File: config.mk
export PLATFORM = asap7
export DESIGN_NAME = fetch_sequencer_flat
export DESIGN_NICKNAME = d
export VERILOG_FILES = /design/src/rtl/fetch_seq_pkg.sv /design/src/rtl/fetch_sequencer_if.sv /design/src/rtl/fetch_sequencer.sv /design/src/flat_wrapper.sv
export SDC_FILE = /design/constraint.sdc
export NUM_CORES = 1
export LEC_CHECK = 0
export BUFFER_PORTS_ARGS = -buffer_cell BUFx4_ASAP7_75t_R
export CAP_MARGIN = 15
export CORE_UTILIZATION = 48
export CORNER = TC
export CTS_CLUSTER_DIAMETER = 25
export DETAILED_ROUTE_END_ITERATION = 10
export PLACE_DENSITY = 0.82
export SYNTH_ARGS = -nofsm -noshare
export SYNTH_HDL_FRONTEND = slang
export SYNTH_SLANG_ARGS = --single-unit
File: constraint.sdc
# times in ps, capacitances in fF
create_clock -name CLK -period 250 [get_ports CLK]
set_clock_uncertainty 20 [all_clocks]
set_input_delay 25 -clock CLK [delete_from_list [all_inputs] [get_ports CLK]]
set_output_delay 25 -clock CLK [all_outputs]
set_load 5 [all_outputs]
File: src/rtl/fetch_seq_pkg.sv
// Shared types and helpers for the BRAM fetch sequencer: FSM states, command
// payload, routing modes and the PE capture-mask decode.
package fetch_seq_pkg;

  localparam int unsigned DIMEN_W = 2;
  localparam int unsigned ADDR_W  = 4;
  localparam int unsigned SEL_W   = 2;
  localparam int unsigned NUM_PE  = 4;
  localparam int unsigned WORDS_W = 5;

  localparam logic [SEL_W-1:0] MODE_BCAST  = 2'd0;
  localparam logic [SEL_W-1:0] MODE_SINGLE = 2'd1;
  localparam logic [SEL_W-1:0] MODE_LOADA  = 2'd2;
  localparam logic [SEL_W-1:0] MODE_LOADB  = 2'd3;

  typedef enum logic [2:0] {
    IDLE, FETCH, DRAIN, STORE, NEXT_PE, DONE_ST
  } state_t;

  typedef struct packed {
    logic               store;
    logic [DIMEN_W-1:0] dimen;
    logic [ADDR_W-1:0]  addr;
    logic [SEL_W-1:0]   pe_sel;
    logic               pe_2x2;
    logic               pe_4;
  } cmd_t;

  // PEs that capture PE_DIN_x for a given routing mode and qualifiers.
  function automatic logic [NUM_PE-1:0] route_mask(input logic [SEL_W-1:0] mode,
                                                   input logic sel_2x2,
                                                   input logic sel_4);
    logic [NUM_PE-1:0] m;
    m = '0;
    case (mode)
      MODE_BCAST:  m = 4'b1111;
      MODE_SINGLE: m = NUM_PE'(1) << {sel_4, sel_2x2};
      MODE_LOADA:  m = sel_2x2 ? 4'b0011 : 4'b1100;
      default:     m = sel_2x2 ? 4'b0101 : 4'b1010;
    endcase
    return m;
  endfunction

  function automatic logic [WORDS_W-1:0] words_for_dimen(input logic [DIMEN_W-1:0] dimen);
    return WORDS_W'(2) << dimen;
  endfunction

endpackage

File: src/rtl/fetch_sequencer_if.sv
// Command handshake from the decoder plus the fetch-unit control bundle.
interface fetch_sequencer_if;
  import fetch_seq_pkg::*;

  logic               CMD_VALID;
  logic               CMD_READY;
  logic               CMD_STORE;
  logic [DIMEN_W-1:0] CMD_DIMEN;
  logic [ADDR_W-1:0]  CMD_ADDR;
  logic [SEL_W-1:0]   CMD_PE_SEL;
  logic               CMD_PE_2X2;
  logic               CMD_PE_4;
  logic               FETCH_DONE;
  logic               STORE_DONE;
  logic               ADDR_RST;
  logic               ADDR_START;
  logic               WRADDR_START;
  logic [DIMEN_W-1:0] DIMEN;
  logic [ADDR_W-1:0]  ADDRESS;
  logic [SEL_W-1:0]   PE_SEL;
  logic               PE_SEL_2x2;
  logic               PE_SEL_4;
  logic [NUM_PE-1:0]  PE_LOAD_EN;
  logic               BUSY;
  logic               DONE;

  modport master (
    output CMD_VALID, CMD_STORE, CMD_DIMEN, CMD_ADDR, CMD_PE_SEL, CMD_PE_2X2, CMD_PE_4,
           FETCH_DONE, STORE_DONE,
    input  CMD_READY, ADDR_RST, ADDR_START, WRADDR_START, DIMEN, ADDRESS, PE_SEL,
           PE_SEL_2x2, PE_SEL_4, PE_LOAD_EN, BUSY, DONE
  );

  modport slave (
    input  CMD_VALID, CMD_STORE, CMD_DIMEN, CMD_ADDR, CMD_PE_SEL, CMD_PE_2X2, CMD_PE_4,
           FETCH_DONE, STORE_DONE,
    output CMD_READY, ADDR_RST, ADDR_START, WRADDR_START, DIMEN, ADDRESS, PE_SEL,
           PE_SEL_2x2, PE_SEL_4, PE_LOAD_EN, BUSY, DONE
  );
endinterface

File: src/rtl/fetch_sequencer.sv
// LOAD/STORE command sequencer driving the BRAM fetch unit's control inputs.
// Optional STORE_ALL_PE_EN: a broadcast store walks PEs 0..3 at base + 4k.
module fetch_sequencer
  import fetch_seq_pkg::*;
#(
  parameter int unsigned BRAM_LAT    = 1,
  parameter int unsigned STORE_WORDS = 4
) (
  input  logic              CLK,
  input  logic              RSTN,
  fetch_sequencer_if.slave  bus
);

  if (BRAM_LAT != 1) begin : g_lat_chk
    $error("fetch_sequencer: only BRAM_LAT == 1 is supported");
  end
  if (STORE_WORDS < 1) begin : g_words_chk
    $error("fetch_sequencer: STORE_WORDS must be at least 1");
  end

  state_t            state_q, state_d;
  cmd_t              cmd_q;
  logic [NUM_PE-1:0] pe_load_en_q;
  logic              accept_c;

  assign accept_c = bus.CMD_VALID && (state_q == IDLE);

`ifdef STORE_ALL_PE_EN
  logic [SEL_W-1:0] pe_idx_q;
  logic             all_pe_c;

  assign all_pe_c = cmd_q.store && (cmd_q.pe_sel == MODE_BCAST);

  // PE walk index for broadcast stores; restarts on every accepted command.
  always_ff @(posedge CLK) begin
    if (!RSTN)                  pe_idx_q <= '0;
    else if (accept_c)          pe_idx_q <= '0;
    else if (state_q == NEXT_PE) pe_idx_q <= pe_idx_q + SEL_W'(1);
  end
`endif

  always_ff @(posedge CLK) begin
    if (!RSTN) begin
      cmd_q <= '0;
    end else if (accept_c) begin
      cmd_q <= '{store:  bus.CMD_STORE,
                 dimen:  bus.CMD_DIMEN,
                 addr:   bus.CMD_ADDR,
                 pe_sel: bus.CMD_PE_SEL,
                 pe_2x2: bus.CMD_PE_2X2,
                 pe_4:   bus.CMD_PE_4};
    end
  end

  // Capture strobe trails each FETCH address by the BRAM read latency.
  always_ff @(posedge CLK) begin
    if (!RSTN)                 pe_load_en_q <= '0;
    else if (state_q == FETCH) pe_load_en_q <= route_mask(cmd_q.pe_sel, cmd_q.pe_2x2, cmd_q.pe_4);
    else                       pe_load_en_q <= '0;
  end

  always_ff @(posedge CLK) begin
    if (!RSTN) state_q <= IDLE;
    else       state_q <= state_d;
  end

  always_comb begin
    state_d = state_q;
    case (state_q)
      IDLE:    if (bus.CMD_VALID) state_d = bus.CMD_STORE ? STORE : FETCH;
      FETCH:   if (bus.FETCH_DONE) state_d = DRAIN;
      DRAIN:   state_d = DONE_ST;
      STORE: begin
        if (bus.STORE_DONE) begin
`ifdef STORE_ALL_PE_EN
          state_d = (all_pe_c && (pe_idx_q != SEL_W'(NUM_PE - 1))) ? NEXT_PE : DONE_ST;
`else
          state_d = DONE_ST;
`endif
        end
      end
`ifdef STORE_ALL_PE_EN
      NEXT_PE: state_d = STORE;
`endif
      DONE_ST: state_d = IDLE;
      default: state_d = IDLE;
    endcase
  end

  always_comb begin
    bus.CMD_READY    = (state_q == IDLE);
    bus.BUSY         = (state_q != IDLE);
    bus.ADDR_RST     = 1'b0;
    bus.ADDR_START   = 1'b0;
    bus.WRADDR_START = 1'b0;
    bus.DONE         = 1'b0;
    bus.DIMEN        = cmd_q.dimen;
    bus.ADDRESS      = cmd_q.addr;
    bus.PE_SEL       = cmd_q.pe_sel;
    bus.PE_SEL_2x2   = cmd_q.pe_2x2;
    bus.PE_SEL_4     = cmd_q.pe_4;
    bus.PE_LOAD_EN   = pe_load_en_q;
`ifdef STORE_ALL_PE_EN
    if (all_pe_c) begin
      bus.PE_SEL  = pe_idx_q;
      bus.ADDRESS = cmd_q.addr + ADDR_W'(pe_idx_q * STORE_WORDS);
    end
`endif
    case (state_q)
      IDLE:    bus.ADDR_RST = 1'b1;
      FETCH:   bus.ADDR_START = !bus.FETCH_DONE;
      STORE: begin
        bus.WRADDR_START = 1'b1;
        bus.ADDR_START   = !bus.STORE_DONE;
      end
      NEXT_PE: bus.ADDR_RST = 1'b1;
      DONE_ST: begin
        bus.DONE     = 1'b1;
        bus.ADDR_RST = 1'b1;
      end
      default: ;
    endcase
  end

endmodule

File: src/flat_wrapper.sv
// flat-port wrapper written by rule: the top's interface ports become plain ports
module fetch_sequencer_flat import fetch_seq_pkg::*;
#(
  parameter int unsigned BRAM_LAT    = 1,
  parameter int unsigned STORE_WORDS = 4
)
  (CLK, RSTN, bus_CMD_VALID, bus_CMD_STORE, bus_CMD_DIMEN, bus_CMD_ADDR, bus_CMD_PE_SEL, bus_CMD_PE_2X2, bus_CMD_PE_4, bus_FETCH_DONE, bus_STORE_DONE, bus_CMD_READY, bus_ADDR_RST, bus_ADDR_START, bus_WRADDR_START, bus_DIMEN, bus_ADDRESS, bus_PE_SEL, bus_PE_SEL_2x2, bus_PE_SEL_4, bus_PE_LOAD_EN, bus_BUSY, bus_DONE);
  fetch_sequencer_if bus_i ();
  input  logic CLK;
  input  logic RSTN;
  input wire logic [$bits(bus_i.CMD_VALID)-1:0] bus_CMD_VALID;
  input wire logic [$bits(bus_i.CMD_STORE)-1:0] bus_CMD_STORE;
  input wire logic [$bits(bus_i.CMD_DIMEN)-1:0] bus_CMD_DIMEN;
  input wire logic [$bits(bus_i.CMD_ADDR)-1:0] bus_CMD_ADDR;
  input wire logic [$bits(bus_i.CMD_PE_SEL)-1:0] bus_CMD_PE_SEL;
  input wire logic [$bits(bus_i.CMD_PE_2X2)-1:0] bus_CMD_PE_2X2;
  input wire logic [$bits(bus_i.CMD_PE_4)-1:0] bus_CMD_PE_4;
  input wire logic [$bits(bus_i.FETCH_DONE)-1:0] bus_FETCH_DONE;
  input wire logic [$bits(bus_i.STORE_DONE)-1:0] bus_STORE_DONE;
  output wire logic [$bits(bus_i.CMD_READY)-1:0] bus_CMD_READY;
  output wire logic [$bits(bus_i.ADDR_RST)-1:0] bus_ADDR_RST;
  output wire logic [$bits(bus_i.ADDR_START)-1:0] bus_ADDR_START;
  output wire logic [$bits(bus_i.WRADDR_START)-1:0] bus_WRADDR_START;
  output wire logic [$bits(bus_i.DIMEN)-1:0] bus_DIMEN;
  output wire logic [$bits(bus_i.ADDRESS)-1:0] bus_ADDRESS;
  output wire logic [$bits(bus_i.PE_SEL)-1:0] bus_PE_SEL;
  output wire logic [$bits(bus_i.PE_SEL_2x2)-1:0] bus_PE_SEL_2x2;
  output wire logic [$bits(bus_i.PE_SEL_4)-1:0] bus_PE_SEL_4;
  output wire logic [$bits(bus_i.PE_LOAD_EN)-1:0] bus_PE_LOAD_EN;
  output wire logic [$bits(bus_i.BUSY)-1:0] bus_BUSY;
  output wire logic [$bits(bus_i.DONE)-1:0] bus_DONE;
  assign bus_i.CMD_VALID = bus_CMD_VALID;
  assign bus_i.CMD_STORE = bus_CMD_STORE;
  assign bus_i.CMD_DIMEN = bus_CMD_DIMEN;
  assign bus_i.CMD_ADDR = bus_CMD_ADDR;
  assign bus_i.CMD_PE_SEL = bus_CMD_PE_SEL;
  assign bus_i.CMD_PE_2X2 = bus_CMD_PE_2X2;
  assign bus_i.CMD_PE_4 = bus_CMD_PE_4;
  assign bus_i.FETCH_DONE = bus_FETCH_DONE;
  assign bus_i.STORE_DONE = bus_STORE_DONE;
  assign bus_CMD_READY = bus_i.CMD_READY;
  assign bus_ADDR_RST = bus_i.ADDR_RST;
  assign bus_ADDR_START = bus_i.ADDR_START;
  assign bus_WRADDR_START = bus_i.WRADDR_START;
  assign bus_DIMEN = bus_i.DIMEN;
  assign bus_ADDRESS = bus_i.ADDRESS;
  assign bus_PE_SEL = bus_i.PE_SEL;
  assign bus_PE_SEL_2x2 = bus_i.PE_SEL_2x2;
  assign bus_PE_SEL_4 = bus_i.PE_SEL_4;
  assign bus_PE_LOAD_EN = bus_i.PE_LOAD_EN;
  assign bus_BUSY = bus_i.BUSY;
  assign bus_DONE = bus_i.DONE;
  fetch_sequencer #(.BRAM_LAT(BRAM_LAT), .STORE_WORDS(STORE_WORDS)) u_core (.CLK(CLK), .RSTN(RSTN), .bus(bus_i));
endmodule
==> run summary, run 1 <==
Outcome - finished, violations left
Failing checks - negative setup slack
IO buf count - 35
Peak supply drop - 5.72 mV
Total number of H-tree levels - 1
DR pass1 iterations - 2
Cell Pwr Density - 13600 nW/µm²
Max-slew violation count - 0
Min Tclk post-route - 258 ps
Fin Setup TNS - -14.2 ps
GP Congestion - 0.517
DR WL/cell - 1.49 µm
Max-slew headroom - 0.796
Max FO, Critical Path - 3
Area of the core - 22.3 µm²
Final WS setup - -8.42 ps
Share of layout cells above drive strength 1 - 0.604
Fin nets - 161
Period utilization - 1.03
Seq cells post-synth - 17
Core Util, Final - 0.780
Vias in the first global route - 1067
Drt initial violations - 3
Total gr overflow - 0
Unique cell type count in the Yosys netlist - 16
Synthesized area - 11.5 µm²
WL final - 266 µm
First-pass GRT wire length - 441 µm
Ports - 36
Number of clock sinks - 17
Syn Inst Count - 92
CTS tree - built
Endpoints failing hold - 0
Dpl hpwl - 188 µm
Vias - 1005
Filler Cell Count - 105
Worst slew pin tran - 65.4 ps
Number of diodes - 0
Final setup violating endpoints - 2
Die height - 6.89 µm
Critical Path Source Type - flip-flop
DP Worst Slack - 23.9 ps
Starting Density - 0.514
MaxCap Viol Count - 0
Most frequent cells in the layout - BUFx4 (31), INVx1 (18), DFFHQNx1 (17), BUFx2 (15)
Crit end category - output pin
Peak Freq - 3.87 GHz
Commonest non-fill, non-tap cell in the layout - BUFx4
Syn_area_per_cell - 0.125 µm²
Sequential area share after synthesis - 0.433
CTS Buffer Depth - 2
Worst skew pair latency - 44 ps
Pin count of the biggest net entering global routing - 15
Yosys warning count - 1
Row Count - 17
Crit path required time - 205 ps
DRC violations left - 0
Synthesis-to-layout area growth - 51.9%
Global Route Usage Sum - 0.0713
Syn_nets - 108
Die Span X - 6.89 µm
LEAKAGE - 0.0171 µW
Root buf cell - BUFx2
Clock buffer count from CTS - 3
Worst Hold Class - in -> reg
Die ar. - 47.4 µm²
CP Data Arrival Time - 213 ps
Setup CP Type - reg -> out
RSZ-0062 raised after global routing - yes
Worst-path clk slew - 30 ps
Via-per-instance ratio - 5.65
Post-DRT Antenna Nets - 0
Total power - 236 µW
## cell families after synthesis
| kind of cell | Yosys count | synth area share |
|---|---|---|
| compound gates | 37 | 0.332 |
| buf+inv | 23 | 0.113 |
| flops | 17 | 0.433 |
| simple gates | 15 | 0.122 |
## metrics by stage
step,cell area [µm²],std cells,hold slack (ps)
4_1_cts,17.3,177,6.59
6_report,17.4,178,6.29
5_1_grt,17.4,178,5.73
3_3_place_gp,15.8,160,44.3
2_1_floorplan,11.5,92,24.4
3_5_place_dp,15.8,160,44.9
## metal layers
metal | global-route usage | up-vias | part of all wire | wire length [µm]
M7 | 0 | - | 0 | 0
M6 | 0 | 0 | 0 | 0
M5 | 0.0289 | 0 | 0.041 | 11
M4 | 0.0326 | 22 | 0.098 | 26
M3 | 0.157 | 68 | 0.53 | 141
M2 | 0.128 | 498 | 0.32 | 86
M1 | - | 417 | - | -
## path summary, 6_finish.rpt
check                           slack, ps  cells past startpoint                              start                                   to
worst max-delay path                   -8                      4     u_core.state_q[1]$_SDFFE_PN0P_                       bus_ADDR_START
worst max register to register         19                      5     u_core.state_q[1]$_SDFFE_PN0P_  u_core.bus.PE_LOAD_EN[0]$_SDFF_PN0_
worst min register to register         59                      1  u_core.bus.PE_SEL[1]$_SDFFE_PN0P_  u_core.bus.PE_LOAD_EN[0]$_SDFF_PN0_
worst min-delay path                    6                      4                     bus_STORE_DONE       u_core.state_q[1]$_SDFFE_PN0P_
## cell usage after synthesis
cell type / number / area share
AND2x2: 3 / 0.023
AND3x1: 3 / 0.023
AND3x2: 2 / 0.018
AND4x2: 2 / 0.020
AO21x1: 13 / 0.099
AO32x1: 1 / 0.010
AOI21x1: 1 / 0.010
BUFx12f: 1 / 0.023
BUFx2: 1 / 0.0064
BUFx3: 1 / 0.0076
DFFHQNx1: 17 / 0.43
INVx1: 20 / 0.076
NAND2x1: 4 / 0.031
OA211x2: 13 / 0.13
OA21x2: 9 / 0.080
OR2x2: 1 / 0.0076
## flip-flops by register name, indices dropped and copies added (netlist names)
signal,cells
u_core.bus.ADDRESS,4
u_core.bus.PE_LOAD_EN,4
u_core.state_q,3
u_core.bus.DIMEN,2
u_core.bus.PE_SEL,2
u_core.bus.PE_SEL_2x2,1
u_core.bus.PE_SEL_4,1
## power by group
part	switching (µW)	leakage (µW)	total (µW)	internal, µW
Sequential	6.21	0.00382	98.5	92.3
Combinational	45.6	0.0130	95.9	50.2
Clock	25.4	0.000273	41.8	16.4
Total	77.3	0.0171	236	159
## worst max-delay path: stages, from the launching register on
cell,delay (ps)
DFFHQNx1,69
BUFx3,29
NAND2x1,10
AND4x2,39
BUFx6f,21
## timing repair
item                                    4_1_cts  5_1_grt
hold endpoints to repair                     13        0
gates resized for setup                       7        3
endpoints found under the setup margin        5        5
setup buffers                                 2        1
pin swaps                                     2        0
hold buffers                                 11        0
## area by class of cell
class                      instances  area (µm²)  share of cell area
clock buffer                       4       0.292              0.0168
timing repair buffer              51        4.96               0.285
inverter                          20       0.904              0.0519
tap                               34       0.991              0.0570
multi-input combinational         52        5.31               0.305
sequential                        17        4.96               0.285
No activity file was read; power rests on OpenSTA's default activity.
==> run 2, diff against run 1 <==
Settings changed: CORE_UTILIZATION 48 to 50, CTS_BUF_LIST set to BUFx8_ASAP7_75t_R, PLACE_DENSITY 0.82 to 0.85.
==> run summary, run 2 (same netlist as run 1, synthesis figures left out) <==
Worst slew pin tran - 67.1 ps (+1.68 ps)
Global Route Usage Sum - 0.0719 (+0.000587)
Crit path buf inv count - 2 (unchanged)
Grt M3 use - 0.141 (-0.0154)
Share of layout cells above drive strength 1 - 0.592 (-0.0126)
DR pass1 iterations - 2 (unchanged)
Number of clock sinks - 17 (unchanged)
Crit path required time - 205 ps (about the same)
Slowest stage delay, CP - 60 ps (-9 ps)
First-pass GRT wire length - 405 µm (-8.2%)
GP Congestion - 0.518 (+0.14%)
Clock buffer count from CTS - 3 (unchanged)
Final setup violating endpoints - 1 (-1)
Fin Setup TNS - -4.16 ps (+10.1 ps)
Endpoints failing hold - 0 (unchanged)
Outcome - finished, violations left
RR Endpoint - u_core.bus.PE_SEL[1]$_SDFFE_PN0P_
Post-route cell area - 17.5 µm² (+0.59%)
Vias - 1060 (+5.5%)
Most frequent cells in the layout - BUFx4 (33), INVx1 (19), DFFHQNx1 (17), AO21x1 (13), OA211x2 (13)
Worst hold start - bus_CMD_PE_SEL[0]
RSZ-0062 raised after global routing - yes
Peak supply drop - 8.96 mV (+57%)
Critical Path Source Type - flip-flop
CP max stage cell - DFFHQNx1
Commonest non-fill, non-tap cell in the layout - BUFx4
Die Span X - 6.79 µm (-1.4%)
Post-route M2 wirelength - 89 µm (+3.5%)
Crit end category - output pin
Ports - 36 (unchanged)
M4 WL - 33 µm (+27%)
IO buf count - 35 (unchanged)
DR WL M3 - 130 µm (-7.8%)
Number of diodes - 0 (unchanged)
Max-slew headroom - 0.790 (-0.00525)
Placed inst area - 15.8 µm² (unchanged)
CTS tree - built
Cell Pwr Density - 15200 nW/µm² (+12%)
Final WS setup - -4.16 ps (+4.25 ps)
Hold slack - 0.631 ps (-5.66 ps)
Worst Setup SP - u_core.state_q[1]$_SDFFE_PN0P_
Failing checks - negative setup slack
Crit path max-delay family - flip-flops
Worst-path clk slew - 14 ps (-16 ps)
Max-slew violation count - 0 (unchanged)
Peak Freq - 3.93 GHz (+1.7%)
M2 Track Usage GR - 0.138 (+0.00980)
CP cell instances - INVx1 -> NAND2x1 -> AND4x2 -> BUFx6f
LEAKAGE - 0.0174 µW (+1.7%)
Total number of H-tree levels - 1 (unchanged)
DR WL/cell - 1.53 µm (+2.7%)
Total gr overflow - 0 (unchanged)
Via-per-instance ratio - 6.02 (+6.7%)
Grt peak-use layer - M3
Drt initial violations - 25 (+22)
GR Layer Usage M4 - 0.0452 (+0.0126)
Worst skew pair latency - 44 ps (about the same)
CTS Buffer Depth - 2 (unchanged)
Setup CP Type - reg -> out
Max FO, Critical Path - 3 (unchanged)
Die height - 6.79 µm (-1.4%)
DRC violations left - 0 (unchanged)
MaxCap Viol Count - 0 (unchanged)
Synthesis-to-layout area growth - 52.8%
WL final - 270 µm (+1.5%)
FF-to-FF path depth - 5 (unchanged)
Total power - 267 µW (+13%)
RR Startpoint - u_core.state_q[1]$_SDFFE_PN0P_
Endpoint, Worst Hold - u_core.bus.PE_SEL[0]$_SDFFE_PN0P_
Period utilization - 1.02 (-0.0170)
Post-DRT Antenna Nets - 0 (unchanged)
Starting Density - 0.525 (+0.0117)
Vias in the first global route - 959 (-10%)
WHS Path Cells - 2 (-2)
Filler Cell Count - 98 (-6.7%)
Die ar. - 46.1 µm² (-2.9%)
Row Count - 17 (unchanged)
CP Data Arrival Time - 209 ps (-4 ps)
Fin nets - 159 (-1.2%)
Pin count of the biggest net entering global routing - 15 (unchanged)
Worst Hold Class - in -> reg
Dpl hpwl - 186 µm (-0.96%)
Root buf cell - BUFx8
DP Worst Slack - 19.8 ps (-4.06 ps)
Area of the core - 21.8 µm² (-2.2%)
Register-to-Register Setup Slack - 10 ps (-9 ps)
Min Tclk post-route - 254 ps (-4.25 ps)
-- run 2: cell count changes in the layout (fill, tap and decap cells not counted) --
cell,change
BUFx2,-10
BUFx3,+4
BUFx8,+3
BUFx4,+2
BUFx6f,-2
INVx1,+1
-- run 2: worst max-delay path by stage --
stage	slack, ps	end	depth (start not counted)
2_1_floorplan	30	u_core.state_q[1]$_SDFFE_PN0P_	4
3_3_place_gp	28	u_core.bus.ADDRESS[1]$_SDFFE_PN0P_	3
3_5_place_dp	20	u_core.bus.PE_SEL[1]$_SDFFE_PN0P_	3
4_1_cts	0.1	bus_ADDR_START	4
5_1_grt	-6	bus_ADDR_START	4
6_report	-4	bus_ADDR_START	4
-- run 2: through the flow --
step	instances	util
after floorplan	92	-
after global placement	160	0.723
after detailed placement	160	0.723
after CTS	168	0.772
after global routing	176	0.803
final	176	0.803
-- run 2: area by class of cell --
cell class | instances | area (µm²) | area share
well taps | 34 | 0.991 | 0.0566
clock inverters | 1 | 0.0583 | 0.00333
clock buffers | 3 | 0.525 | 0.0300
repair buffers | 49 | 4.78 | 0.273
inverters | 20 | 0.889 | 0.0508
flip-flops and latches | 17 | 4.96 | 0.283
multi-input cells | 52 | 5.31 | 0.303
-- run 2: timing repair --
item / in CTS / in global routing
hold buffers: 1 / 4
resized for setup: 3 / 2
setup buffers: 3 / 4
pin swaps: 1 / 1
hold endpoints to repair: 2 / 4
setup endpoints to repair: 4 / 4
-- run 2: metal layers --
metal	vias to the layer above	part of all wire
M1	413	-
M2	550	0.33
M3	73	0.48
M4	24	0.12
M5	0	0.059
M6	0	0
M7	-	0
-- run 2: worst register-to-register path: stages (launching register included) --
cell	delay [ps]
DFFHQNx1	60
BUFx3	26
AND3x4	29
BUFx3	22
NAND2x1	33
OA211x2	39
-- run 2: report_power, final --
part / switching [µW] / leakage (µW) / internal, µW
sequential: 6.22 / 0.00382 / 93.4
combinational: 46.3 / 0.0128 / 51.9
clock: 27.4 / 0.000767 / 41.8
total: 79.9 / 0.0174 / 187
==> run 3, diff against run 2 <==
Settings changed: CORE_UTILIZATION 50 to 45, CTS_BUF_LIST BUFx8_ASAP7_75t_R to BUFx16f_ASAP7_75t_R, PLACE_DENSITY 0.85 to 0.78.
==> run summary, run 3 (same netlist as run 1, synthesis figures left out) <==
Outcome - complete, no violations
First-pass GRT wire length - 396 µm (-2.2%)
Post-cts sizing count - 0 (-3)
Final WS setup - 2.13 ps (+6.29 ps)
Drt initial violations - 24 (-4.0%)
DR pass1 iterations - 2 (unchanged)
CTS tree - built
Register-to-Register Setup Slack - 24 ps (+14 ps)
Total number of H-tree levels - 1 (unchanged)
WL final - 238 µm (-12%)
Cell Pwr Density - 18000 nW/µm² (+18%)
Synthesis-to-layout area growth - 48.1%
Die height - 7.05 µm (+3.8%)
Crit path max-delay family - flip-flops
Commonest non-fill, non-tap cell in the layout - BUFx4
GP Congestion - 0.523 (+1.1%)
Max-slew headroom - 0.796 (+0.00572)
Peak supply drop - 11.2 mV (+25%)
Period utilization - 0.991 (-0.0252)
Root buf cell - BUFx16f
Placed inst area - 15.8 µm² (+0.37%)
Worst Hold Class - in -> reg
Ports - 36 (unchanged)
Multi-input gate area - 5.31 µm² (unchanged)
Row Count - 18 (+1)
Total gr overflow - 0 (unchanged)
CP cell instances - INVx1 -> AND4x2 -> BUFx4f
Worst-path clk slew - 9 ps (-5 ps)
Number of clock sinks - 17 (unchanged)
Area of the core - 24.1 µm² (+11%)
MaxCap Viol Count - 0 (unchanged)
Post-CTS setup buffer count - 0 (-3)
Hold-fix buffer count after cts - 0 (-1)
Endpoints failing hold - 0 (unchanged)
Post-route cell area - 17.0 µm² (-3.1%)
CP Data Arrival Time - 203 ps (-6 ps)
Critical Path Source Type - flip-flop
Crit path buf inv count - 2 (unchanged)
Post-DRT Antenna Nets - 0 (unchanged)
Max-slew violation count - 0 (unchanged)
Post-route M2 wirelength - 90 µm (+1.1%)
DR WL M3 - 107 µm (-18%)
DRC violations left - 0 (unchanged)
Hold slack - 8.55 ps (+7.92 ps)
CP max stage cell - DFFHQNx1
Share of layout cells above drive strength 1 - 0.546 (-0.0454)
Peak Freq - 4.03 GHz (+2.5%)
Number of diodes - 0 (unchanged)
Die ar. - 49.6 µm² (+7.8%)
Min Tclk post-route - 248 ps (-6.29 ps)
Filler Cell Count - 123 (+26%)
Pin count of the biggest net entering global routing - 15 (unchanged)
Fin nets - 147 (-7.5%)
Starting Density - 0.475 (-0.0507)
Clock buffer count from CTS - 3 (unchanged)
IO buf count - 35 (unchanged)
Most frequent cells in the layout - BUFx4 (34), INVx1 (20), DFFHQNx1 (17), AO21x1 (13), OA211x2 (13)
Worst skew pair latency - 35 ps (-8 ps)
LEAKAGE - 0.0168 µW (-3.5%)
Final setup violating endpoints - 0 (-1)
Setup CP Type - reg -> out
Crit end category - output pin
Die Span X - 7.05 µm (+3.8%)
Max FO, Critical Path - 6 (+3)
Worst slew pin tran - 65.3 ps (-1.83 ps)
Global Route Usage Sum - 0.0621 (-0.00984)
Vias - 955 (-9.9%)
CTS Buffer Depth - 2 (unchanged)
M4 WL - 28 µm (-15%)
RSZ-0062 raised after global routing - yes
Vias in the first global route - 915 (-4.6%)
DR WL/cell - 1.43 µm (-6.5%)
DP Worst Slack - 21.2 ps (+1.39 ps)
Via-per-instance ratio - 5.75 (-4.5%)
Dpl hpwl - 193 µm (+3.6%)
Crit path required time - 205 ps (about the same)
Slowest stage delay, CP - 67 ps (+6 ps)
Sequential Area - 4.96 µm² (unchanged)
-- run 3: cell count changes in the layout (fill, tap and decap cells not counted) --
cell	previous run	this run
INVx2	2	1
BUFx3	9	2
BUFx2	5	0
BUFx8	3	0
BUFx16f	0	3
BUFx4	33	34
BUFx6f	1	0
INVx1	19	20
-- run 3: final timing paths --
kind | start | endpoint | depth (start not counted)
max | u_core.state_q[0]$_SDFFE_PN0P_ | bus_ADDR_START | 3
min | RSTN | u_core.state_q[2]$_SDFFE_PN0P_ | 2
max reg2reg | u_core.state_q[0]$_SDFFE_PN0P_ | u_core.bus.ADDRESS[2]$_SDFFE_PN0P_ | 3
min reg2reg | u_core.bus.PE_SEL[1]$_SDFFE_PN0P_ | u_core.bus.PE_LOAD_EN[0]$_SDFF_PN0_ | 1
-- run 3: metal layers --
metal,track usage,up-vias,share of wire
M1,-,389,-
M5,0.0239,0,0.050
M6,0,0,0
M4,0.0434,21,0.12
M7,0,-,0
M2,0.128,482,0.38
M3,0.112,63,0.45
-- run 3: worst register-to-register path, stage delays in order (launching register included) --
cell and delay, ps:
DFFHQNx1 67, AND3x4 47, NAND2x1 40, OA211x2 39
-- run 3: final cells by class --
cell class / count / share of cell area
Clock buffer: 3 / 0.0567
Tap cell: 36 / 0.0619
Sequential cell: 17 / 0.292
Clock inverter: 1 / 0.00344
Multi-Input combinational cell: 52 / 0.313
Inverter: 20 / 0.0515
Timing Repair Buffer: 37 / 0.222
-- run 3: where the power goes --
group	internal, µW	switching, µW
Clock	84.0	32.8
Sequential	94.1	6.06
Combinational	45.2	43.6
-- run 3: stage by stage --
step | setup TNS [ps] | power, µW | util | instances
CTS | 0 | 306 | 0.698 | 166
global placement | 0 | 189 | 0.656 | 162
detailed placement | 0 | 190 | 0.656 | 162
finish | 0 | 306 | 0.703 | 166
floorplan | 0 | 165 | - | 92
global route | -1.23 | 313 | 0.703 | 166
